<file path="config.mk">
export PLATFORM = asap7
export DESIGN_NAME = fb_rect_writer
export DESIGN_NICKNAME = d
export VERILOG_FILES = /design/src/rtl/fb_pkg.sv /design/src/rtl/fb_rect_writer.sv
export SDC_FILE = /design/constraint.sdc
export NUM_CORES = 1
export LEC_CHECK = 0
export BUFFER_PORTS_ARGS = -buffer_cell BUFx4_ASAP7_75t_R
export CAP_MARGIN = 10
export CORE_MARGIN = 1.2
export CORE_UTILIZATION = 46
export CORNER = BC
export DETAILED_ROUTE_END_ITERATION = 6
export GPL_ROUTABILITY_DRIVEN = 0
export PLACE_DENSITY = 0.68
export SYNTH_ARGS = -nofsm -noshare
export SYNTH_HDL_FRONTEND = slang
export SYNTH_SLANG_ARGS = --single-unit
</file>
<file path="constraint.sdc">
# times in ps, capacitances in fF
create_clock -name clock -period 560 [get_ports clock]
set_clock_uncertainty 5 [all_clocks]
set_input_delay 0 -clock clock [delete_from_list [all_inputs] [get_ports clock]]
set_output_delay 0 -clock clock [all_outputs]
set_load 2 [all_outputs]
</file>
<file path="src/rtl/fb_pkg.sv">
// rtl/fb_pkg.sv - shared framebuffer geometry defaults, pixel types and packing helper
package fb_pkg;

  localparam int unsigned FB_WIDTH_DEF  = 160;
  localparam int unsigned FB_HEIGHT_DEF = 120;
  localparam logic [15:0] FB_BASE_DEF   = 16'h0000;

  typedef logic [11:0] rgb444_t;
  typedef logic [15:0] fb_addr_t;

  // One RAM word per pixel: colour in the low 12 bits, top nibble unused
  function automatic logic [15:0] pack_pixel(input rgb444_t color);
    return {4'b0000, color};
  endfunction

endpackage

</file>
<file path="src/rtl/fb_rect_writer.sv">
// rtl/fb_rect_writer.sv - clipped solid-rectangle filler driving framebuffer RAM port A
module fb_rect_writer
  import fb_pkg::*;
#(
  parameter int unsigned FB_WIDTH  = FB_WIDTH_DEF,
  parameter int unsigned FB_HEIGHT = FB_HEIGHT_DEF,
  parameter fb_addr_t    FB_BASE   = FB_BASE_DEF,
  parameter int unsigned X_W       = 8,
  parameter int unsigned Y_W       = 7
) (
  input  logic           clock,
  input  logic           reset_n,
  input  logic           cmd_valid,
  output logic           cmd_ready,
  input  logic [X_W-1:0] cmd_x,
  input  logic [Y_W-1:0] cmd_y,
  input  logic [X_W-1:0] cmd_w,
  input  logic [Y_W-1:0] cmd_h,
  input  logic [11:0]    cmd_color,
  output logic [15:0]    wr_address,
  output logic [15:0]    wr_data,
  output logic           wren,
  output logic           busy,
  output logic           done
);

  localparam fb_addr_t WIDTH_A  = fb_addr_t'(FB_WIDTH);
  localparam fb_addr_t HEIGHT_A = fb_addr_t'(FB_HEIGHT);
  localparam fb_addr_t ONE_A    = 16'd1;

  typedef enum logic [1:0] {S_IDLE, S_SETUP, S_WRITE, S_DONE} state_t;

  state_t state, state_nxt;

  logic [X_W-1:0] x_q, w_q;
  logic [Y_W-1:0] y_q, h_q;
  rgb444_t        color_q;

  fb_addr_t cw, ch, col, row, row_base;

  fb_addr_t x_a, y_a, w_a, h_a, room_x, room_y, cw_a, ch_a, setup_base;
  logic     empty, last_col, last_px;

  logic     wren_d, done_d;
  fb_addr_t addr_d;
  logic [15:0] data_d;

  // Clip the registered command against the screen and find the first row's base address
  always_comb begin
    x_a        = fb_addr_t'(x_q);
    y_a        = fb_addr_t'(y_q);
    w_a        = fb_addr_t'(w_q);
    h_a        = fb_addr_t'(h_q);
    empty      = (w_a == '0) || (h_a == '0) || (x_a >= WIDTH_A) || (y_a >= HEIGHT_A);
    room_x     = WIDTH_A - x_a;
    room_y     = HEIGHT_A - y_a;
    cw_a       = (w_a < room_x) ? w_a : room_x;
    ch_a       = (h_a < room_y) ? h_a : room_y;
    setup_base = FB_BASE + y_a * WIDTH_A;
    last_col   = (col == cw - ONE_A);
    last_px    = last_col && (row == ch - ONE_A);
  end

  // State register
  always_ff @(posedge clock or negedge reset_n) begin
    if (!reset_n) begin
      state <= S_IDLE;
    end else begin
      state <= state_nxt;
    end
  end

  // Next-state: empty rectangles skip straight from SETUP to DONE
  always_comb begin
    state_nxt = state;
    case (state)
      S_IDLE:  if (cmd_valid) state_nxt = S_SETUP;
      S_SETUP: state_nxt = empty ? S_DONE : S_WRITE;
      S_WRITE: if (last_px) state_nxt = S_DONE;
      S_DONE:  state_nxt = S_IDLE;
      default: state_nxt = S_IDLE;
    endcase
  end

  // Next values of the registered RAM-port outputs; row changes jump to the next row's left edge
  always_comb begin
    wren_d = 1'b0;
    done_d = 1'b0;
    addr_d = wr_address;
    data_d = wr_data;
    case (state)
      S_SETUP: begin
        if (empty) begin
          done_d = 1'b1;
        end else begin
          wren_d = 1'b1;
          addr_d = setup_base + x_a;
          data_d = pack_pixel(color_q);
        end
      end
      S_WRITE: begin
        if (last_px) begin
          done_d = 1'b1;
        end else begin
          wren_d = 1'b1;
          addr_d = last_col ? (row_base + WIDTH_A + x_a) : (wr_address + ONE_A);
        end
      end
      default: ;
    endcase
  end

  // Output registers, cleared immediately by reset so an aborted fill stops writing at once
  always_ff @(posedge clock or negedge reset_n) begin
    if (!reset_n) begin
      wren       <= 1'b0;
      done       <= 1'b0;
      wr_address <= '0;
      wr_data    <= '0;
    end else begin
      wren       <= wren_d;
      done       <= done_d;
      wr_address <= addr_d;
      wr_data    <= data_d;
    end
  end

  // Command capture and column/row walk of the clipped rectangle
  always_ff @(posedge clock or negedge reset_n) begin
    if (!reset_n) begin
      x_q      <= '0;
      y_q      <= '0;
      w_q      <= '0;
      h_q      <= '0;
      color_q  <= '0;
      cw       <= '0;
      ch       <= '0;
      col      <= '0;
      row      <= '0;
      row_base <= '0;
    end else begin
      case (state)
        S_IDLE: begin
          if (cmd_valid) begin
            x_q     <= cmd_x;
            y_q     <= cmd_y;
            w_q     <= cmd_w;
            h_q     <= cmd_h;
            color_q <= cmd_color;
          end
        end
        S_SETUP: begin
          cw       <= cw_a;
          ch       <= ch_a;
          col      <= '0;
          row      <= '0;
          row_base <= setup_base;
        end
        S_WRITE: begin
          if (last_col) begin
            col      <= '0;
            row      <= row + ONE_A;
            row_base <= row_base + WIDTH_A;
          end else begin
            col <= col + ONE_A;
          end
        end
        default: ;
      endcase
    end
  end

  assign cmd_ready = (state == S_IDLE);
  assign busy      = (state != S_IDLE);

endmodule

</file>
<file path="asap7_excerpts/config.mk">
# Some lines of asap7/config.mk
# A value set with ?= is a default, which the design's own settings replace.
export DONT_USE_CELLS          = *x1p*_ASAP7* *xp*_ASAP7*
export DONT_USE_CELLS          += SDF* ICG*
export IO_PLACER_H             ?= M4
export IO_PLACER_V             ?= M5
export PLACE_DENSITY ?= 0.60
export MIN_ROUTING_LAYER       ?= M2
export MIN_CLK_ROUTING_LAYER   ?= M4
export MAX_ROUTING_LAYER       ?= M7
</file>
<file path="asap7_excerpts/tech.lef">
# Some lines of asap7/lef/asap7_tech_1x_201209.lef
LAYER M2
  TYPE ROUTING ;
  DIRECTION HORIZONTAL ;
  WIDTH 0.018 ;
  PITCH 0.045 0.036 ;
END M2
LAYER M3
  TYPE ROUTING ;
  DIRECTION VERTICAL ;
  PITCH 0.036 ;
  WIDTH 0.018 ;
END M3
LAYER M4
  TYPE ROUTING ;
  DIRECTION HORIZONTAL ;
  PITCH 0.048 ;
  WIDTH 0.024 ;
END M4
LAYER M5
  TYPE ROUTING ;
  DIRECTION VERTICAL ;
  PITCH 0.048 ;
  WIDTH 0.024 ;
END M5
LAYER M6
  TYPE ROUTING ;
  DIRECTION HORIZONTAL ;
  PITCH 0.064 ;
  WIDTH 0.032 ;
END M6
LAYER M7
  TYPE ROUTING ;
  DIRECTION VERTICAL ;
  PITCH 0.064 ;
  WIDTH 0.032 ;
  TYPE ROUTING ;
  DIRECTION VERTICAL ;
END M7
# Some lines of asap7/lef/asap7sc7p5t_28_R_1x_220121a.lef
SITE asap7sc7p5t
  CLASS CORE ;
  SIZE 0.054 BY 0.270 ;
END asap7sc7p5t
</file>
<file path="asap7_excerpts/setRC.tcl">
# Some lines of asap7/setRC.tcl
# Resistance in kohm and capacitance in fF, per um of wire. Final timing uses extracted values instead.
set_layer_rc -layer M2 -resistance 4.62311E-02 -capacitance 1.84542E-01
set_layer_rc -layer M3 -resistance 3.63251E-02 -capacitance 1.53955E-01
set_layer_rc -layer M4 -resistance 2.03083E-02 -capacitance 1.89434E-01
set_layer_rc -layer M5 -resistance 1.93005E-02 -capacitance 1.71593E-01
set_layer_rc -layer M6 -resistance 1.18619E-02 -capacitance 1.76146E-01
set_layer_rc -layer M7 -resistance 1.25311E-02 -capacitance 1.47030E-01
set_wire_rc -signal -resistance 3.23151E-02 -capacitance 1.73323E-01
set_wire_rc -clock -resistance 5.13971E-02 -capacitance 1.44549E-01
</file>
<file path="asap7_excerpts/cells.lib">
/* An excerpt, not the whole library; the values are those that the flow read. It holds, for a
   selection of cell families, the type with the most total area after synthesis (run 1). It also
   covers part of the worst setup path after layout (run 1). Delay tables are given for some arcs of
   that path. Of an arc's conditions, only those that set its delay on the path are kept. The other
   tables are samples, cut to their first index points. Units and nominal conditions, the same in
   each file, are given once. Other cells, attributes and tables are omitted. */
/* asap7/lib/NLDM/asap7sc7p5t_AO_RVT_FF_nldm_211120.lib.gz */
library (asap7sc7p5t_AO_RVT_FF_nldm_211120) {
  delay_model : table_lookup;
  capacitive_load_unit (1,ff);
  leakage_power_unit : "1pW";
  time_unit : "1ps";
  voltage_unit : "1V";
  input_threshold_pct_fall : 50;
  input_threshold_pct_rise : 50;
  nom_temperature : 0;
  nom_voltage : 0.77;
  output_threshold_pct_fall : 50;
  output_threshold_pct_rise : 50;
  slew_lower_threshold_pct_fall : 10;
  slew_lower_threshold_pct_rise : 10;
  slew_upper_threshold_pct_fall : 90;
  slew_upper_threshold_pct_rise : 90;
  operating_conditions (PVT_0P77V_0C) {
    process : 1;
    temperature : 0;
    voltage : 0.77;
  }
  lu_table_template (delay_template_7x7_x1) {
    variable_1 : input_net_transition;
    variable_2 : total_output_net_capacitance;
  }
  power_lut_template (power_template_7x7_x1) {
    variable_1 : input_transition_time;
    variable_2 : total_output_net_capacitance;
  }
  cell (AO21x1_ASAP7_75t_R) {
    area : 0.08748;
    leakage_power () {
      value : 82.0151;
    }
    pin (Y) {
      direction : output;
      function : "(A1 * A2) + (B)";
      timing () {
        related_pin : "B";
        timing_sense : positive_unate;
        timing_type : combinational;
        when : "(!A1 * A2)";
        cell_fall (delay_template_7x7_x1) {
          index_1 ("5, 10, 20, 40, 80, 160, 320");
          index_2 ("0.72, 1.44, 2.88, 5.76, 11.52, 23.04, 46.08");
          values ( \
            "14.9859, 17.1689, 20.9613, 27.8794, 41.2786, 67.9014, 121.083", \
            "16.1007, 18.2854, 22.0666, 28.9953, 42.4014, 69.0261, 122.209", \
            "18.1893, 20.3957, 24.1997, 31.1317, 44.5267, 71.1549, 124.335", \
            "21.4145, 23.7052, 27.5874, 34.5734, 48.0512, 74.688, 127.859", \
            "26.231, 28.6314, 32.6428, 39.769, 53.2913, 80.0352, 133.199", \
            "33.7709, 36.3984, 40.5847, 47.8101, 61.3779, 88.0961, 141.433", \
            "45.2899, 48.1824, 52.787, 60.49, 74.245, 101.124, 154.347" \
          );
        }
      }
      internal_power () {
        related_pin : "B";
        when : "(!A1 * !A2)";
        rise_power (power_template_7x7_x1) {
          index_1 ("5, 10, 20");
          index_2 ("0.72, 1.44");
          values ( \
            "0.124563, 0.130423", \
            "0.118582, 0.123404", \
            "0.11508, 0.119451" \
          );
        }
      }
    }
    pin (A1) {
      direction : input;
      capacitance : 0.620008;
    }
    pin (A2) {
      direction : input;
      capacitance : 0.634173;
    }
    pin (B) {
      direction : input;
      capacitance : 0.634463;
    }
  }
}
/* asap7/lib/NLDM/asap7sc7p5t_OA_RVT_FF_nldm_211120.lib.gz */
library (asap7sc7p5t_OA_RVT_FF_nldm_211120) {
  lu_table_template (delay_template_7x7_x1) {
    variable_1 : input_net_transition;
    variable_2 : total_output_net_capacitance;
  }
  cell (OA211x2_ASAP7_75t_R) {
    area : 0.11664;
    pin (Y) {
      direction : output;
      function : "(A1 * B * C) + (A2 * B * C)";
      timing () {
        related_pin : "C";
        timing_sense : positive_unate;
        timing_type : combinational;
        when : "(A1 * A2 * B)";
        cell_fall (delay_template_7x7_x1) {
          index_1 ("5, 10, 20, 40, 80, 160, 320");
          index_2 ("1.44, 2.88, 5.76, 11.52, 23.04, 46.08, 92.16");
          values ( \
            "27.1437, 30.0481, 34.6625, 42.3958, 56.3538, 83.3534, 137.074", \
            "28.6706, 31.5883, 36.2155, 43.9349, 57.895, 84.929, 138.605", \
            "31.9513, 34.8739, 39.486, 47.2416, 61.2327, 88.2592, 141.959", \
            "39.046, 41.9706, 46.5695, 54.2892, 68.2576, 95.2904, 148.977", \
            "51.105, 54.2167, 59.0118, 66.8086, 80.8461, 107.709, 161.442", \
            "68.6112, 72.0345, 77.2663, 85.5249, 99.8177, 126.838, 180.398", \
            "94.7547, 98.6063, 104.514, 113.382, 128.08, 155.176, 208.584" \
          );
        }
      }
    }
    pin (A1) {
      direction : input;
      capacitance : 0.541166;
    }
    pin (A2) {
      direction : input;
      capacitance : 0.570419;
    }
    pin (B) {
      direction : input;
      capacitance : 0.437017;
    }
    pin (C) {
      direction : input;
      capacitance : 0.447261;
    }
  }
  cell (OA21x2_ASAP7_75t_R) {
    area : 0.10206;
    leakage_power () {
      value : 118.393;
    }
    pin (Y) {
      direction : output;
      function : "(A1 * B) + (A2 * B)";
    }
    pin (A1) {
      direction : input;
      capacitance : 0.618357;
    }
    pin (A2) {
      direction : input;
      capacitance : 0.64849;
    }
    pin (B) {
      direction : input;
      capacitance : 0.636321;
    }
  }
}
/* asap7/lib/NLDM/asap7sc7p5t_SIMPLE_RVT_FF_nldm_211120.lib.gz */
library (asap7sc7p5t_SIMPLE_RVT_FF_nldm_250407) {
  lu_table_template (delay_template_7x7) {
    variable_1 : input_net_transition;
    variable_2 : total_output_net_capacitance;
  }
  cell (NOR2x1_ASAP7_75t_R) {
    area : 0.08748;
    cell_leakage_power : 45.8729;
    leakage_power () {
      value : 45.8729;
    }
    pin (Y) {
      direction : output;
      function : "(!A * !B)";
    }
    pin (A) {
      direction : input;
      capacitance : 1.08944;
    }
    pin (B) {
      direction : input;
      capacitance : 1.10419;
    }
  }
  cell (NOR3x1_ASAP7_75t_R) {
    area : 0.16038;
    pin (Y) {
      direction : output;
      function : "(!A * !B * !C)";
      timing () {
        related_pin : "A";
        timing_sense : negative_unate;
        timing_type : combinational;
        cell_fall (delay_template_7x7) {
          index_1 ("5, 10, 20, 40, 80, 160, 320");
          index_2 ("0.72, 1.44, 2.88, 5.76, 11.52, 23.04, 46.08");
          values ( \
            "6.64539, 8.54189, 12.102, 18.9359, 32.3683, 59.0519, 112.396", \
            "8.08031, 9.97993, 13.5747, 20.4699, 33.9674, 60.7125, 114.046", \
            "9.96783, 12.4951, 16.6124, 23.555, 37.1067, 63.9115, 117.284", \
            "12.5634, 15.8204, 21.1635, 29.624, 43.4832, 70.3211, 123.754", \
            "16.1523, 20.3551, 27.2455, 38.3558, 55.5617, 83.2563, 136.694", \
            "21.3003, 26.7882, 35.8164, 50.3136, 72.8311, 107.379, 162.692", \
            "28.6652, 35.8635, 47.7499, 66.5105, 96.0419, 141.553, 210.982" \
          );
        }
      }
    }
    pin (A) {
      direction : input;
      capacitance : 1.43523;
    }
    pin (B) {
      direction : input;
      capacitance : 1.39649;
    }
    pin (C) {
      direction : input;
      capacitance : 1.3572;
    }
  }
  cell (XNOR2x2_ASAP7_75t_R) {
    area : 0.16038;
    cell_leakage_power : 154.365;
    leakage_power () {
      value : 154.365;
    }
    pin (Y) {
      direction : output;
      function : "(A * B) + (!A * !B)";
    }
    pin (A) {
      direction : input;
      capacitance : 1.08224;
    }
    pin (B) {
      direction : input;
      capacitance : 1.01434;
    }
  }
}
/* asap7/lib/NLDM/asap7sc7p5t_SEQ_RVT_FF_nldm_220123.lib */
library (asap7sc7p5t_SEQ_RVT_FF_nldm_220123) {
  power_lut_template (passive_power_template_7x1) {
    variable_1 : input_transition_time;
  }
  cell (DFFASRHQNx1_ASAP7_75t_R) {
    area : 0.37908;
    leakage_power () {
      value : 190.671;
    }
    pin (QN) {
      direction : output;
      function : "IQN";
    }
    pin (CLK) {
      direction : input;
      capacitance : 0.503152;
      internal_power () {
        when : "(!D * !RESETN * !SETN * !QN)";
        rise_power (passive_power_template_7x1) {
          index_1 ("5, 10, 20");
          values ( \
            "0.3345, 0.32966, 0.324972" \
          );
        }
      }
    }
    pin (D) {
      direction : input;
      capacitance : 0.623429;
    }
    pin (RESETN) {
      direction : input;
      capacitance : 0.802909;
    }
    pin (SETN) {
      direction : input;
      capacitance : 1.16446;
    }
    ff (IQN,IQNN) {
      clear : "!SETN";
      clocked_on : "CLK";
      next_state : "!D";
      preset : "!RESETN";
    }
  }
}
</file>
== Yosys cells after proc, flatten, opt, wreduce, memory -nomap -nowiden ==
Index checks and enable logic that the tools add are counted.

* Add/sub/neg operators: 10
* $mul: 1
* Order comparisons: 4
* Eq/ne operators: 10
* Muxes and demuxes: 22
* Bitwise gates (word level): 1
* Reduce and logical (&&, ||, !) cells: 14

{| class="wikitable"
|+ Operators by type and width
! kind !! count
|-
| 16-bit 2-to-1 mux || 8
|-
| 16-bit one-hot mux with 2 select lines || 4
|-
| 16-bit by 1-bit adder with 16-bit output, second input constant || 3
|-
| 16-bit == test || 2
|-
| 16-bit by 1-bit subtractor with 16-bit output, second input constant || 2
|-
| 15-bit by 8-bit adder with 16-bit output || 1
|-
| 16-bit by 8-bit adder with 16-bit output || 1
|-
| 16-bit by 8-bit adder with 16-bit output, second input constant || 1
|-
| 7-bit by 16-bit < comparator with 1-bit output || 1
|-
| 8-bit by 16-bit < comparator with 1-bit output || 1
|-
| 7-bit by 3-bit multiplier with 10-bit output, second input constant || 1
|-
| 2-bit != test, second input constant || 5
|-
| 8-bit by 8-bit subtractor with 9-bit output, first input constant || 1
|-
| 8-bit >= comparator, second input constant || 1
|-
| 8-bit logical NOT || 1
|-
| 2-bit one-hot mux with 4 select lines || 1
|-
| 2-bit AND reduction || 4
|-
| 7-bit by 7-bit subtractor with 8-bit output, first input constant || 1
|-
| 7-bit >= comparator, second input constant || 1
|-
| 7-bit logical NOT || 1
|-
| 1-bit 2-to-1 mux || 5
|-
| 2-bit == test, second input constant || 2
|-
| 2-bit 2-to-1 mux || 2
|-
| 1-bit one-hot mux with 2 select lines || 2
|-
| 7 further kinds || 10
|}

* Flip-flop bits (word level): 154
* Input bits: 45
* Output and inout bits: 36
* Logic and storage cells: 77

== Logic depth before layout (Yosys ltp) ==
Gate-level depths: netlist (run 1).

* Word-level depth: 6
* Gate-level depth with buffers: 11
* Depth with buffers taken out: 10

== Least setup slack after synthesis (run 1) ==
OpenSTA, ideal clock, no wires.

* Path type: register to register
* From: register y_q[1]
* To: register wr_address[13]
* Setup time: 14.8 ps
* Data arrival time: 316.2 ps
* Required time: 540.2 ps
* Slack: 224.0 ps
* Cell stages (with the launch flop): 12
* Buffers on the path: 1
* Clock period less this slack: 336.0 ps
* Cell sequence: DFFASRHQNx1 BUFx2 INVx1 FAx1 XOR2x2 XNOR2x2 AND3x1 AND2x2 AND3x1 FAx1 AOI21x1 AO22x1

* Word-level cells in the longest chain between the ends: 4
* Elaborated cells on any way between the ends: 8
* Classes of those cells: 1 x add/sub; 1 x mul; 1 x order compare; 1 x eq/ne; 2 x mux; 2 x reduce/logical

{| class="wikitable"
|+ RTL lines
! item !! RTL line !! text
|-
| start, declared || fb_rect_writer.sv:36 || <nowiki>logic [Y_W-1:0] y_q, h_q;</nowiki>
|-
| start signal, assigned || fb_rect_writer.sv:146 || <nowiki>y_q <= cmd_y;</nowiki>
|-
| 7-bit by 3-bit multiplier with 10-bit output || fb_rect_writer.sv:59 || <nowiki>setup_base = FB_BASE + y_a * WIDTH_A;</nowiki>
|-
| named net setup_base[6] || fb_rect_writer.sv:41 || <nowiki>fb_addr_t x_a, y_a, w_a, h_a, room_x, room_y, cw_a, ch_a, setup_base;</nowiki>
|-
| 15-bit by 8-bit adder with 16-bit output || fb_rect_writer.sv:97 || <nowiki>addr_d = setup_base + x_a;</nowiki>
|-
| 16-bit 2-to-1 mux || fb_rect_writer.sv:93 || <nowiki>if (empty) begin</nowiki>
|-
| 16-bit one-hot mux with 2 select lines || fb_rect_writer.sv:91 || <nowiki>case (state)</nowiki>
|-
| end signal, assigned || fb_rect_writer.sv:123 || <nowiki>wr_address <= addr_d;</nowiki>
|-
| end, declared || fb_rect_writer.sv:20 || <nowiki>output logic [15:0] wr_address,</nowiki>
|}

The timed path passes the listed nets, and every way through them passes these cells. The select of a mux whose other input is x is not followed.
A chain may end at the register's enable or synchronous reset.

== Worst setup path in the final report (run 1) ==
* From: register y_q[4]
* To: register wr_address[5]

* Word-level cells in the longest chain between the ends: 4

{| class="wikitable"
|+ RTL lines
! item !! RTL line !! text
|-
| 7-bit >= comparator || fb_rect_writer.sv:54 || <nowiki>empty = (w_a == '0) || (h_a == '0) || (x_a >= WIDTH_A) || (y_a >= HEIGHT_A);</nowiki>
|-
| 1-bit logical OR || fb_rect_writer.sv:54 ||
|-
| 2-bit != test (no line) || -- ||
|-
| 3-bit AND reduction (no line) || -- ||
|}

Every way passes these cells.

== Use of the excerpt's cells after synthesis (run 1) ==
{| class="wikitable"
|+ Cells by type
! cell !! count !! total area (µm²)
|-
| DFFASRHQNx1 || 132 || 50.039
|-
| AO21x1 || 102 || 8.923
|-
| XNOR2x2 || 44 || 7.057
|-
| OA21x2 || 56 || 5.715
|-
| NOR2x1 || 61 || 5.336
|-
| OA211x2 || 23 || 2.683
|-
| NOR3x1 || 5 || 0.802
|-
| other types (37) || 490 || 47.502
|-
| all cells || 913 || 128.056
|}

== Cell delays on the worst setup path of the routed design (run 1) ==
Loads are pin plus wire capacitance. Wire resistance can move a delay away from a plain table lookup.

* Path type: register to register
* Launch clock arrival: 61.5 ps

{| class="wikitable"
|+ Arc by arc
! cell !! pins !! edge in and out !! wire delay to the input (ps) !! slew at the input (ps) !! output load (fF) !! arc delay (ps) !! output arrival (ps)
|-
| DFFASRHQNx1 || CLK to QN || rise to fall || 0.0 || 12.1 || 15.45 || 82.3 || 143.8
|-
| OR3x1 || B to Y || fall to fall || 2.5 || 91.0 || 5.51 || 46.6 || 192.9
|-
| OAI22x1 || A2 to Y || fall to rise || 0.7 || 34.5 || 1.51 || 16.7 || 210.2
|-
| NOR3x1 || A to Y || rise to fall || 0.1 || 29.5 || 2.66 || 17.9 || 228.3
|-
| AND2x2 || B to Y || fall to fall || 0.1 || 23.3 || 24.79 || 42.0 || 270.4
|-
| OR3x1 || A to Y || fall to fall || 0.6 || 73.7 || 1.16 || 33.7 || 304.7
|-
| OAI21x1 || A2 to Y || fall to rise || 0.1 || 12.1 || 0.73 || 9.2 || 314.0
|-
| BUFx3 || A to Y || rise to rise || 0.1 || 15.7 || 19.18 || 28.9 || 343.0
|-
| INVx2 || A to Y || rise to fall || 3.7 || 46.1 || 13.26 || 29.7 || 376.4
|-
| OA211x2 || C to Y || fall to fall || 1.2 || 43.3 || 0.68 || 38.5 || 416.1
|-
| AO21x1 || B to Y || fall to fall || 0.0 || 9.6 || 0.73 || 16.0 || 432.2
|}

* Data arrival time: 432.2 ps
* Required time: 610.4 ps
* Slack: 178.2 ps

==> impl_summary.md, run 1 <==
Floorplanning
The die is 19.08 um wide. In this run the core area contains 61 standard-cell rows. Once the floorplan was initialized, standard cells occupied a little under half of the core. The placeable core region is 273.9 sq um. The count of boundary I/O pins is 81.

The die covers 364.2 sq um. The height of the chip is around 19 um.

Synth
The total standard cell area after synthesis is between 100 and 150 sq um. The Yosys warning count is 1. The main flop type after synthesis is DFFASRHQNx1_ASAP7_75t_R.

The portion of the post-synthesis area used by sequential elements is 39.08%. The average instance in the mapped netlist occupies 0.1403 sq um. The fraction of registers with async set/reset is 100.0%. The number of distinct library cells after synthesis is 44. The number of storage elements in the synthesis netlist is 132. Synthesis handed over a netlist of 913 instances.

Clock network
The total CTS buffers is 17. The CTS tree is built. After clock tree synthesis, the clock-pin slew on the worst setup and hold paths is 12 ps. The clock drives 132 sinks.

The clock reaches the later pin of the worst-skew pair after 63 ps. In this run the clock root is driven by a BUFx4_ASAP7_75t_R. No sink is reached through more buffers than the 2 on the longest clock path.

The H-tree was split into 4 levels.

GRT
The all-layer global routing usage is 9.609%. The via count of the first global-routing pass was between 9000 and 10000. The total overflow reported by the global router is 0.

The first global-routing pass estimated 4598 um of wire. Entering global routing, the biggest net connects 84 pins.

Cells and area
The post-route netlist has 42.05% of its cells at a drive strength greater than 1. The total non-filler cell area in the finished layout is 162.6 sq um. The repair_antennas step left the layout with diodes totalling 0.

The layout net count is around 1400. Once layout is complete, the utilization of the core stands at 59.37%. The post-synthesis to final-layout area growth is 27.01%.

Power
The combinational fraction of design power is 59.3%. The leakage component of the power is 84.67 nW. The fraction of power consumed by sequential logic is 27.1%. For this design the ratio of total power to cell area is 17090 nW/um^2. The analysis attributes to net switching a power of between 1 and 1.5 mW.

The fraction of power spent switching nets is roughly 40%. The portion of total power attributed to the clock network is 13.6%. Cell internal power was estimated by the tool at roughly 1.6 mW. VDD sags by at most approximately 0.0056 V.

Setup path
STA classifies the critical path endpoint as a flop. Grouping stages by cell kind, the critical path spends the most delay in simple AND/OR/NAND/NOR gates. The startpoint class of the critical path is a flop. The sum of buffers and inverters on the critical path is 2. Of all nets on the critical path, the largest fanout is 25. In this run the worst setup path begins at y_q[4].

The slowest stage of the critical path belongs to the cell DFFASRHQNx1_ASAP7_75t_R. At the worst endpoint, the required time is slightly above 600 ps. The critical path data arrival time is between 400 and 500 ps. Among the stages of the critical path, the cell type that occurs most often is OR3x1_ASAP7_75t_R.

The signal on the critical path passes through OR3x1, OAI22x1, NOR3x1, AND2x2, OR3x1, OAI21x1, BUFx3, INVx2, OA211x2, AO21x1. The depth of the most critical reg-to-reg path is 10. The number of cells on the critical path is 10. The largest stage delay on the critical path is 82 ps.

The startpoint of the most critical register-to-register path is y_q[4]. The setup path with the least slack is of type flop to flop.

Drt
The first detailed-routing pass ran for 4 iterations. The average wire per cell in the routed design is 1.986 um. The count of nets left with antenna violations once routing finished came out at 0.

The routed length on M2 is 1095 um. For this block, the initial DRC count from the detailed router was 193. The via total after detailed routing is around 10000. The ratio of routed vias to standard cells is 6.976.

The amount of wire on M4 after detailed routing is about 300 um. After detailed routing, the number of remaining DRC violations is 0. The M3 routed wirelength is 1430 um. After detailed routing, the total wire length is 2864 um.

STA
Setup repair after global routing left no endpoint under its margin. The final hold slack is -0.4037 ps. Summed over all failing endpoints, the final setup total negative slack is 0 ps.

After layout, the worst path uses between 60% and 70% of the clock period. The total setup violations reported at the end of the flow is 0. The maximum clock frequency is ~2600 MHz. The number of hold-slack violations in the final timing report was 1.

The number of slew-limit violations in the final report came to 0. The clock period could shrink to 381.8 ps. For the pin with the worst max-slew slack, the measured transition is 132.2 ps.

The tightest slew margin relative to the limit is roughly three fifths.

Run status
The final reports fail on negative hold slack. The flow ran to the end, but the final reports show violations.

Place
In this run the cell area measured after placement is 141.4 sq um. The HPWL after detailed placement is 1817 um. The number of buffer cells added on primary ports is 76.

Hold path
The tightest min-delay check is of the input pin to asynchronous set/reset pin type.

Flow run
The total of max-cap violations is 0.
-- per-layer routing --
layer | track usage (%) | vias up | part of all wire, %
M7 | 0 | - | 0
M6 | 0 | 0 | 0
M5 | 1.500 | 0 | 1.4
M4 | 2.968 | 50 | 10
M3 | 19.59 | 590 | 50
M2 | 22.87 | 5588 | 38
M1 | - | 3831 | -
-- worst min-delay path: stages --
cell               delay, ps
BUFx2_ASAP7_75t_R         10
BUFx2_ASAP7_75t_R         11
BUFx2_ASAP7_75t_R         11
BUFx4_ASAP7_75t_R         18
BUFx3_ASAP7_75t_R         40
-- power by group through the flow --
stage,Clock [mW],Combinational (mW),Sequential (mW)
floorplan,0,1.45,0.661
global placement,0,1.53,0.756
detailed placement,0,1.54,0.758
CTS,0.381,1.64,0.752
global route,0.392,1.72,0.767
finish,0.377,1.65,0.754
-- area by class of cell --
type | count | area [sq um]
tap | 122 | 3.558
clock buffer | 20 | 3.951
multi-input combinational | 636 | 69.81
inverter | 83 | 3.645
clock inverter | 12 | 1.327
sequential | 132 | 50.04
timing repair buffer | 301 | 24.36
tie | 136 | 5.949
fill | 1370 | 111.3
-- cell usage after synthesis, types with 5 or more instances --
cell type	instances	share of area, %
AND2x2_ASAP7_75t_R	31	2.1
AND3x1_ASAP7_75t_R	25	1.7
AND4x1_ASAP7_75t_R	11	0.88
AND5x1_ASAP7_75t_R	5	0.46
AO21x1_ASAP7_75t_R	102	7.0
AO221x1_ASAP7_75t_R	5	0.57
AO22x1_ASAP7_75t_R	13	1.3
AO32x1_ASAP7_75t_R	6	0.55
AOI21x1_ASAP7_75t_R	13	1.2
AOI22x1_ASAP7_75t_R	5	0.57
BUFx2_ASAP7_75t_R	56	3.2
DFFASRHQNx1_ASAP7_75t_R	132	39
INVx1_ASAP7_75t_R	82	2.8
NAND2x1_ASAP7_75t_R	45	3.1
NOR2x1_ASAP7_75t_R	61	4.2
NOR3x1_ASAP7_75t_R	5	0.63
OA211x2_ASAP7_75t_R	23	2.1
OA21x2_ASAP7_75t_R	56	4.5
OA22x2_ASAP7_75t_R	8	0.91
OAI21x1_ASAP7_75t_R	31	2.8
OAI22x1_ASAP7_75t_R	8	0.91
OR2x2_ASAP7_75t_R	22	1.5
OR3x1_ASAP7_75t_R	37	2.5
OR4x1_ASAP7_75t_R	21	1.7
OR5x1_ASAP7_75t_R	9	0.82
XNOR2x2_ASAP7_75t_R	44	5.5
XOR2x2_ASAP7_75t_R	18	2.3
-- cell families (layout without fill, tap and decap cells) --
logic type | count (synthesis) | count (layout) | share of synthesized area [%]
other cells | 2 | 136 | 0.06831
fa+ha+maj | 8 | 8 | 1.047
compound gates | 288 | 288 | 25.20
buf+inv | 143 | 416 | 6.353
simple gates | 278 | 278 | 20.49
xor+xnor | 62 | 62 | 7.765
flops | 132 | 132 | 39.08
-- path summary, 6_finish.rpt --
kind	to	slack [ps]
hold / removal	wr_address[0]	-0.4
setup reg to reg	wr_address[5]	178
setup / recovery	wr_address[5]	178
max in group asynchronous	wr_data[9]	507
hold reg to reg	wr_address[15]	34
min in group clock	y_q[0]	7
-- stage by stage --
| step | total power, mW | hold slack, ps | setup WS, ps | std cells |
|---|---|---|---|---|
| 2_1_floorplan | 2.109 | -21.90 | 224.0 | 1047 |
| 3_3_place_gp | 2.285 | 15.28 | 190.5 | 1192 |
| 3_5_place_dp | 2.297 | 15.44 | 186.2 | 1192 |
| 4_1_cts | 2.770 | 3.355 | 182.0 | 1442 |
| 5_1_grt | 2.879 | 4.246 | 169.0 | 1442 |
| 6_report | 2.780 | -0.4037 | 178.2 | 1442 |
-- state kept, by name (all words and copies together), names as in the netlist, 7 cells and up --
name        cells
col            16
row            16
wr_address     16
color_q        12
wr_data        12
row_base       11
cw              8
w_q             8
x_q             8
ch              7
h_q             7
y_q             7
-- layout by cell type, fill, tap and decap left out, types with 5 or more instances in the layout --
master	Yosys	layout
NOR2x1_ASAP7_75t_R	61	61
OR4x1_ASAP7_75t_R	21	21
OAI21x1_ASAP7_75t_R	31	31
XNOR2x2_ASAP7_75t_R	44	44
DFFASRHQNx1_ASAP7_75t_R	132	132
OA211x2_ASAP7_75t_R	23	23
BUFx10_ASAP7_75t_R	0	16
NOR3x1_ASAP7_75t_R	5	5
INVx1_ASAP7_75t_R	82	82
TIEHIx1_ASAP7_75t_R	1	132
AND3x1_ASAP7_75t_R	25	24
OA21x2_ASAP7_75t_R	56	56
AOI22x1_ASAP7_75t_R	5	5
BUFx2_ASAP7_75t_R	56	217
BUFx4_ASAP7_75t_R	0	77
OR5x1_ASAP7_75t_R	9	9
AO21x1_ASAP7_75t_R	102	102
AND4x1_ASAP7_75t_R	11	11
AND5x1_ASAP7_75t_R	5	5
AO22x1_ASAP7_75t_R	13	13
AO221x1_ASAP7_75t_R	5	5
OR2x2_ASAP7_75t_R	22	22
BUFx3_ASAP7_75t_R	2	7
AND2x2_ASAP7_75t_R	31	31
INVx5_ASAP7_75t_R	0	7
AOI21x1_ASAP7_75t_R	13	13
OAI22x1_ASAP7_75t_R	8	8
XOR2x2_ASAP7_75t_R	18	18
AO32x1_ASAP7_75t_R	6	6
OR3x1_ASAP7_75t_R	37	37
OA22x2_ASAP7_75t_R	8	8
NAND2x1_ASAP7_75t_R	45	45
-- what timing repair did --
action                                 4_1_cts  5_1_grt
endpoints found under the hold margin      126        0
hold buffers                               218        0
setup buffers                                0        0
No activity file was read; power rests on OpenSTA's default activity.
==> run 2, diff against run 1 <==
clock period = 370 ps   (was 560 ps; I/O delays follow)
==> run 2 against run 1 <==
  * The flow now finishes without violations
  * Register-to-register slack lost 140 ps
  * Combinational power grew 57%
  * Highest routed layer unchanged
  * Via count is essentially flat
==> impl_summary.md, run 2 (same netlist as run 1, synthesis figures left out) <==
Run status
The run finished with clean final reports.

Setup path
For this design, the slowest cell found on the critical path is OR5x1_ASAP7_75t_R. The largest stage delay on the critical path is around 61 ps. The sum of buffers and inverters on the critical path is 0. STA classifies the critical path endpoint as a flop. The required time of the critical path is 421 ps.

The signal on the critical path passes through AND4x1, AO21x1, AO21x1, AO211x2, OR5x1, AND2x2, OR3x1, OA211x2. Among cell families on the critical path, the largest total delay comes from simple AND/OR/NAND/NOR gates. The peak fanout along the critical path is 26.

The critical setup path kind is flop to flop. The worst setup path is launched from a flop. The cell repeated most along the worst path is AO21x1_ASAP7_75t_R.

For the worst setup path, the data arrival time is 385 ps.

GRT
Entering global routing, the biggest net connects 85 pins. The total overflow reported by the global router is 0. The all-layer global routing usage is 9.592%. The most used routing layer in global routing is M2. Global routing consumed, on the M2 layer, 23.17% of the routing resources.

The via count of the first global-routing pass is 9126. The first-pass GRT wire length is 4589 um. The global routing usage on M4 is 2.658%.

The global routing usage on M3 is 19.16%.

STA
The number of hold-slack violations in the final timing report is 0. The smallest clock period supported by the final layout is computed as 333.9 ps. Setup repair after global routing left no endpoint under its margin. The number of slew-limit violations in the final report was 0. The maximum clock frequency is 2995 MHz.

At the pin with the least slew margin, the transition time is 170.7 ps. In the finished design, the share of the clock period the worst path needs comes to 90.25%. The post-route setup TNS is 0 ps.

Setup violations remaining at the end of the flow were counted as 0. The worst pin sits at a relative slew slack of about 47%.

Floorplanning
After floorplanning, the core was divided into 61 placement rows. The effective utilization at floorplan is between 40% and 50%. 81 I/O pins were placed. The height of the chip is around 19 um.

The region available for standard cell placement spans about 270 sq um. The overall die width is 19.08 um. The area enclosed by the die boundary is about 360 sq um.

Cells and area
The ratio of cells with drive above 1 in the final layout is 42.74%. The total non-filler cell area in the finished layout is roughly 160 sq um. Compared with the post-synthesis result, the final layout area differs by 28.50%. The layout net count is 1372. The filler cell count is roughly 1300.

In the layout the commonest cells are BUFx2_ASAP7_75t_R, DFFASRHQNx1_ASAP7_75t_R, TIEHIx1_ASAP7_75t_R. The largest registers in the layout are col: 16 flops, row: 16 flops, wr_address: 16 flops. Cells fill ~60% of the core in the end. The most common library cell in the layout ignoring fill and taps is BUFx2_ASAP7_75t_R. The final antenna diode count is 0.

Place
The wire-length estimate of the detail-placed layout is 1862 um. The cell area after placement is 142.9 sq um. In this run the tool buffered the top-level ports with 76 buffer cells.

Clock network
The TritonCTS sink count is 132. The clock latency reported for the late side of the worst-skew pair is 64 ps. After clock tree synthesis, the clock-pin slew on the worst setup and hold paths is 14 ps. The total CTS buffers is 17.

CTS placed an instance of BUFx4_ASAP7_75t_R at the clock tree root. The number of H-tree levels is 4. The clock passes through at most 2 buffers. The number of setup buffers added after CTS is 0. The hold buffer count at cts is 219. TritonCTS built the clock tree.

Power
The worst-case IR drop observed on VDD is 0.008883 V. Summed over all cells, the static leakage comes to about 86 nW. Power spread over the standard cell area amounts to 25790 nW/um^2.

Drt
In the routed layout, each cell is associated on average with a via count of 6.903. Across all layers, the routed design uses 10070 vias. After detailed routing, the total wire length is 2828 um. For this run, the detailed router's first-pass iteration total came to 4. The residual DRC count is 0. The detailed router finished its first iteration with 199 violations. The average wire per cell in the routed design is slightly below 2 um. Once detail routing completed, the nets flagged for antenna violations numbered 0.

Flow run
Max-cap violations in this run came to 0.

Hold path
The tightest min-delay check is of the input pin to asynchronous set/reset pin type.
-- run 2: cell types whose count changed in the layout (fill, tap and decap cells not counted) --
cell	before	now
CKINVDCx5p33_ASAP7_75t_R	1	2
INVx3_ASAP7_75t_R	4	2
BUFx3_ASAP7_75t_R	7	19
INVx4_ASAP7_75t_R	0	2
BUFx2_ASAP7_75t_R	217	218
BUFx8_ASAP7_75t_R	3	1
CKINVDCx6p67_ASAP7_75t_R	0	1
BUFx6f_ASAP7_75t_R	0	3
-- run 2: stage by stage --
step,cells,power [mW],hold WS [ps],setup WS [ps]
floorplan,1047,3.193,-21.90,33.96
global placement,1207,3.506,15.28,48.57
detailed placement,1207,3.521,15.48,42.65
CTS,1458,4.234,0.8668,40.13
global route,1458,4.398,2.982,29.21
finish,1458,4.244,4.708,36.09
-- run 2: tightest hold or removal path: stages --
cell	delay [ps]
BUFx2_ASAP7_75t_R	10
BUFx2_ASAP7_75t_R	11
BUFx2_ASAP7_75t_R	11
BUFx2_ASAP7_75t_R	11
BUFx4_ASAP7_75t_R	16
BUFx2_ASAP7_75t_R	14
BUFx6f_ASAP7_75t_R	22
-- run 2: layout make-up --
type	instances	area [sq um]	area share, %
tie cells	136	5.949	3.615
well taps	122	3.558	2.162
multi-input cells	636	69.81	42.42
clock inverters	14	2.027	1.232
repair buffers	317	25.92	15.75
inverters	83	3.645	2.215
flip-flops and latches	132	50.04	30.41
clock buffers	18	3.601	2.189
-- run 2: layer usage --
layer  wire length [um]  up-vias
M1                    -     3863
M2                 1138     5655
M3                 1382      499
M4                  251       48
M5                   56        0
M6                    0        0
M7                    0        -
-- run 2: final timing paths --
path | from | to | slack (ps) | depth (start not counted)
max | cw[2] | wr_address[2] | 36 | 8
min | reset_n | w_q[3] | 5 | 7
max reg2reg | cw[2] | wr_address[2] | 36 | 8
min reg2reg | wr_address[15] | wr_address[15] | 35 | 1
max in group asynchronous | reset_n | row[7] | 287 | 7
min in group clock | cmd_y[0] | y_q[0] | 5 | 8
-- run 2: where the power goes --
group	total, mW	internal [mW]	switching, mW	leakage (nW)
registers	1.09	0.796	0.290	14.8
logic	2.59	1.40	1.19	66.7
clock network	0.567	0.301	0.266	4.54
==> run 3, diff against run 2 <==
ABC_AREA = 1   (was not set)
SKIP_LAST_GASP = 1   (was not set)
==> run 3 against run 2 <==
  * Total power up 9.7%
  * Global-route usage down 0.14 points
  * Critical path depth rose by 5
  * Highest routed layer unchanged
==> impl_summary.md, run 3 <==
Run status
The flow ran to the end, and the final reports show no timing, DRC or antenna violations.

Cells and area
The post-synthesis to final-layout area growth is 25.26%. Once layout is complete, the utilization of the core stands at 59.03%. 0 antenna diodes ended up in the layout. The largest registers in the layout are col: 16 flops, row: 16 flops, wr_address: 16 flops. The layout net count is 1518. The filler cell count is roughly 1500. The library cell used most frequently in the layout, excluding fill and tap cells, is BUFx2_ASAP7_75t_R. Leaving out fill and tap cells, the most frequent cells in the layout are BUFx2_ASAP7_75t_R, INVx1_ASAP7_75t_R, NAND2x1_ASAP7_75t_R. In the final layout, the share of cells above drive strength 1 is 32.34%.

Clock network
The total CTS buffers is 17. The TritonCTS sink count is 132. The CTS tree is built. Clock-pin slew was measured on the worst setup and hold paths at 13 ps. The cell at the root of the clock tree is BUFx4_ASAP7_75t_R. The clock latency reported for the late side of the worst-skew pair is 64 ps. The clock tree buffer depth is 2. The number of setup buffers added after CTS is 0. The number of H-tree levels is 4.

The hold buffer count at cts is around 190.

Drt
The initial detailed-routing violation count is around 200. The ratio of routed vias to standard cells is 6.571. After detailed routing, the number of remaining DRC violations is 0. The detail route stage leaves a number of antenna-violating nets equal to 0.

The total detailed-routing wirelength is 2968 um. For this run, the detailed router's first-pass iteration total came to 4. The via total after detailed routing is 10560. The average wire per cell in the routed design is 1.847 um.

Setup path
Walking the worst path, the cells encountered are INVx1, FAx1, INVx1, NAND2x1, AND3x1, NOR2x1, NAND2x1, NOR2x1, AND2x2, FAx1, NAND2x1, OAI21x1, OAI21x1. The flop-to-flop setup slack is between 40 and 50 ps. The depth of the most critical reg-to-reg path is 13. The sum of buffers and inverters on the critical path is 2. Data on the critical path arrives at its endpoint at 365 ps. The worst setup path is of the flop to flop kind. The worst flop-to-flop path endpoint is wr_address[13]. At the worst endpoint, the required time is about 410 ps.

Along the worst path, the maximum fanout reaches 6. The startpoint of the most critical register-to-register path is y_q[1]. The slowest stage cell on the critical path is DFFASRHQNx1_ASAP7_75t_R. STA classifies the critical path endpoint as a flop. The worst setup path is launched from a flop. Among the stages of the critical path, the cell type that occurs most often is NAND2x1_ASAP7_75t_R. On the critical path the largest part of the delay comes from simple AND/OR/NAND/NOR gates. In this design, the stage delay of the slowest critical-path cell is 62 ps.

Synth
The cell count after synthesis is 1075. The main flop type after synthesis is DFFASRHQNx1_ASAP7_75t_R. The synthesized design contains 132 register bits. Yosys instantiated no cell more often than INVx1_ASAP7_75t_R. The cell type with the largest total area after synthesis is DFFASRHQNx1_ASAP7_75t_R. Summing the sequential cell areas from Yosys gives 36.12% of the chip area. The Yosys warning count is 1. The top cell type by area accounts for 36.12% of the synthesized area.

Summing every instance area after synthesis gives 138.5 sq um. Synthesis instantiated 36 different standard cells from the library. A synthesized cell averages approximately 0.13 sq um.

For this run, asynchronously set or reset flops after synthesis account for between 90% and 100%. Sorting the synthesized cells by area gives the leading types as DFFASRHQNx1_ASAP7_75t_R, NAND2x1_ASAP7_75t_R, NOR2x1_ASAP7_75t_R, XOR2x2_ASAP7_75t_R, OAI21x1_ASAP7_75t_R. Counting instances in the post-synthesis netlist gives the leading cell types as INVx1_ASAP7_75t_R, NAND2x1_ASAP7_75t_R, DFFASRHQNx1_ASAP7_75t_R.

Power
For this design the ratio of total power to cell area is 26830 nW/um^2. The combinational fraction of design power is between 60 and 70%. In this run switching power makes up a little under half of total power.

In this run the power spent charging and discharging nets is about 2.1 mW. The peak supply drop is 0.008160 V. The fraction of power consumed by sequential logic is between 20% and 30%. Summed over all cells, the static leakage comes to around 94 nW.

Cell internal power was estimated by the tool at ~2.5 mW. The clock network accounts for around 13% of the total power.

Floorplanning
The die covers ~400 sq um. Row generation in the floorplan step produced 63 rows. For this configuration, the core starts out at a cell density of 47.13%. The height of the chip is 19.75 um. The overall die width is between 15 and 20 um. Pin placement for this block handled 81 I/O pins.

The total area inside the core boundary comes to 293.9 sq um.

STA
The share of the cycle needed by the critical path after routing is between 80 and 90%. The number of hold-slack violations in the final timing report was 0. The tightest slew margin relative to the limit is 43.37%. The clock period minus worst slack is ~320 ps. Setup repair after global routing left no endpoint under its margin.

For the pin with the worst max-slew slack, the measured transition is between 150 and 200 ps. For the final routed database, the setup TNS stands at 0 ps. Setup violations remaining at the end of the flow were counted as 0. The maximum clock frequency is approximately 3100 MHz. The number of slew-limit violations in the final report is 0.

GRT
Entering global routing, the biggest net connects a little under 80 pins. The first global-routing pass estimated 4807 um of wire. The via count of the first global-routing pass is 9750. The total overflow reported by the global router is 0. Global routing used 9.447% of the available tracks across all layers.

Flow run
Across the run, the number of max-cap violations was 0.

Place
The number of buffer cells added on primary ports is 76. The final HPWL from detailed placement is 2100 um.

Hold path
The worst hold path belongs to the class input pin to asynchronous set/reset pin.
[run 3: cell count changes after synthesis, sizes merged, moves of 28 or more]
cell / change
XNOR2: -38
NAND2: +106
NOR2: +62
AND3: +28
OAI21: +42
XOR2: +38
OR3: -36
INV: +69
[run 3: power by group through the flow]
| stage | logic (mW) | clock network [mW] | registers [mW] |
|---|---|---|---|
| after floorplan | 2.58 | 0 | 0.970 |
| after global placement | 2.87 | 0 | 1.03 |
| after detailed placement | 2.88 | 0 | 1.03 |
| after CTS | 3.04 | 0.596 | 1.02 |
| after global routing | 3.18 | 0.614 | 1.04 |
| final | 3.04 | 0.593 | 1.02 |
[run 3: worst min-delay path, delay by kind of cell]
kind	cells	cell delay (ps)
buf+inv	6	94
[run 3: stage by stage]
step	instance area [sq um]	hold WS [ps]	total power, mW	instances	worst slack, ps
5_1_grt	173.5	3.791	4.835	1607	33.93
3_5_place_dp	154.1	16.82	3.915	1385	53.98
6_report	173.5	2.133	4.656	1607	47.19
4_1_cts	173.5	4.222	4.657	1607	49.21
3_3_place_gp	154.1	16.75	3.901	1385	58.21
2_1_floorplan	144.4	-21.90	3.549	1209	51.51
[run 3: how the worst max path moves through the flow]
stage / from / end / cells after the start
after floorplan: y_q[1] / wr_address[13] / 11
after global placement: y_q[1] / wr_address[13] / 12
after detailed placement: y_q[1] / wr_address[13] / 12
after global routing: y_q[1] / wr_address[13] / 13
final: y_q[1] / wr_address[13] / 13
after CTS: y_q[1] / wr_address[13] / 13
[run 3: logic make-up after synthesis]
logic type / synth area share, %
AO/OA/AOI/OAI: 20.39
adder cells (fa/ha/maj): 0.8736
other: 0.06315
XOR/XNOR: 7.189
buffers and inverters: 7.220
flip-flops: 36.12
AND/OR/NAND/NOR: 28.14
[run 3: per-layer routing]
metal	GRT usage, %	vias to the layer above	wire (um)
M7	0	-	0
M6	0	0	0
M5	1.821	0	59
M4	2.506	63	240
M3	20.20	522	1549
M2	21.35	5878	1119
M1	-	4096	-
[run 3: final cells by class]
| cell class | instances | area, sq um | area share (%) |
|---|---|---|---|
| tap | 126 | 3.674 | 2.117 |
| sequential | 132 | 50.04 | 28.84 |
| clock inverter | 8 | 0.9477 | 0.5462 |
| tie | 136 | 5.949 | 3.428 |
| inverter | 152 | 6.692 | 3.857 |
| clock buffer | 23 | 4.491 | 2.588 |
| multi-input combinational | 746 | 78.40 | 45.18 |
| timing repair buffer | 284 | 23.33 | 13.44 |
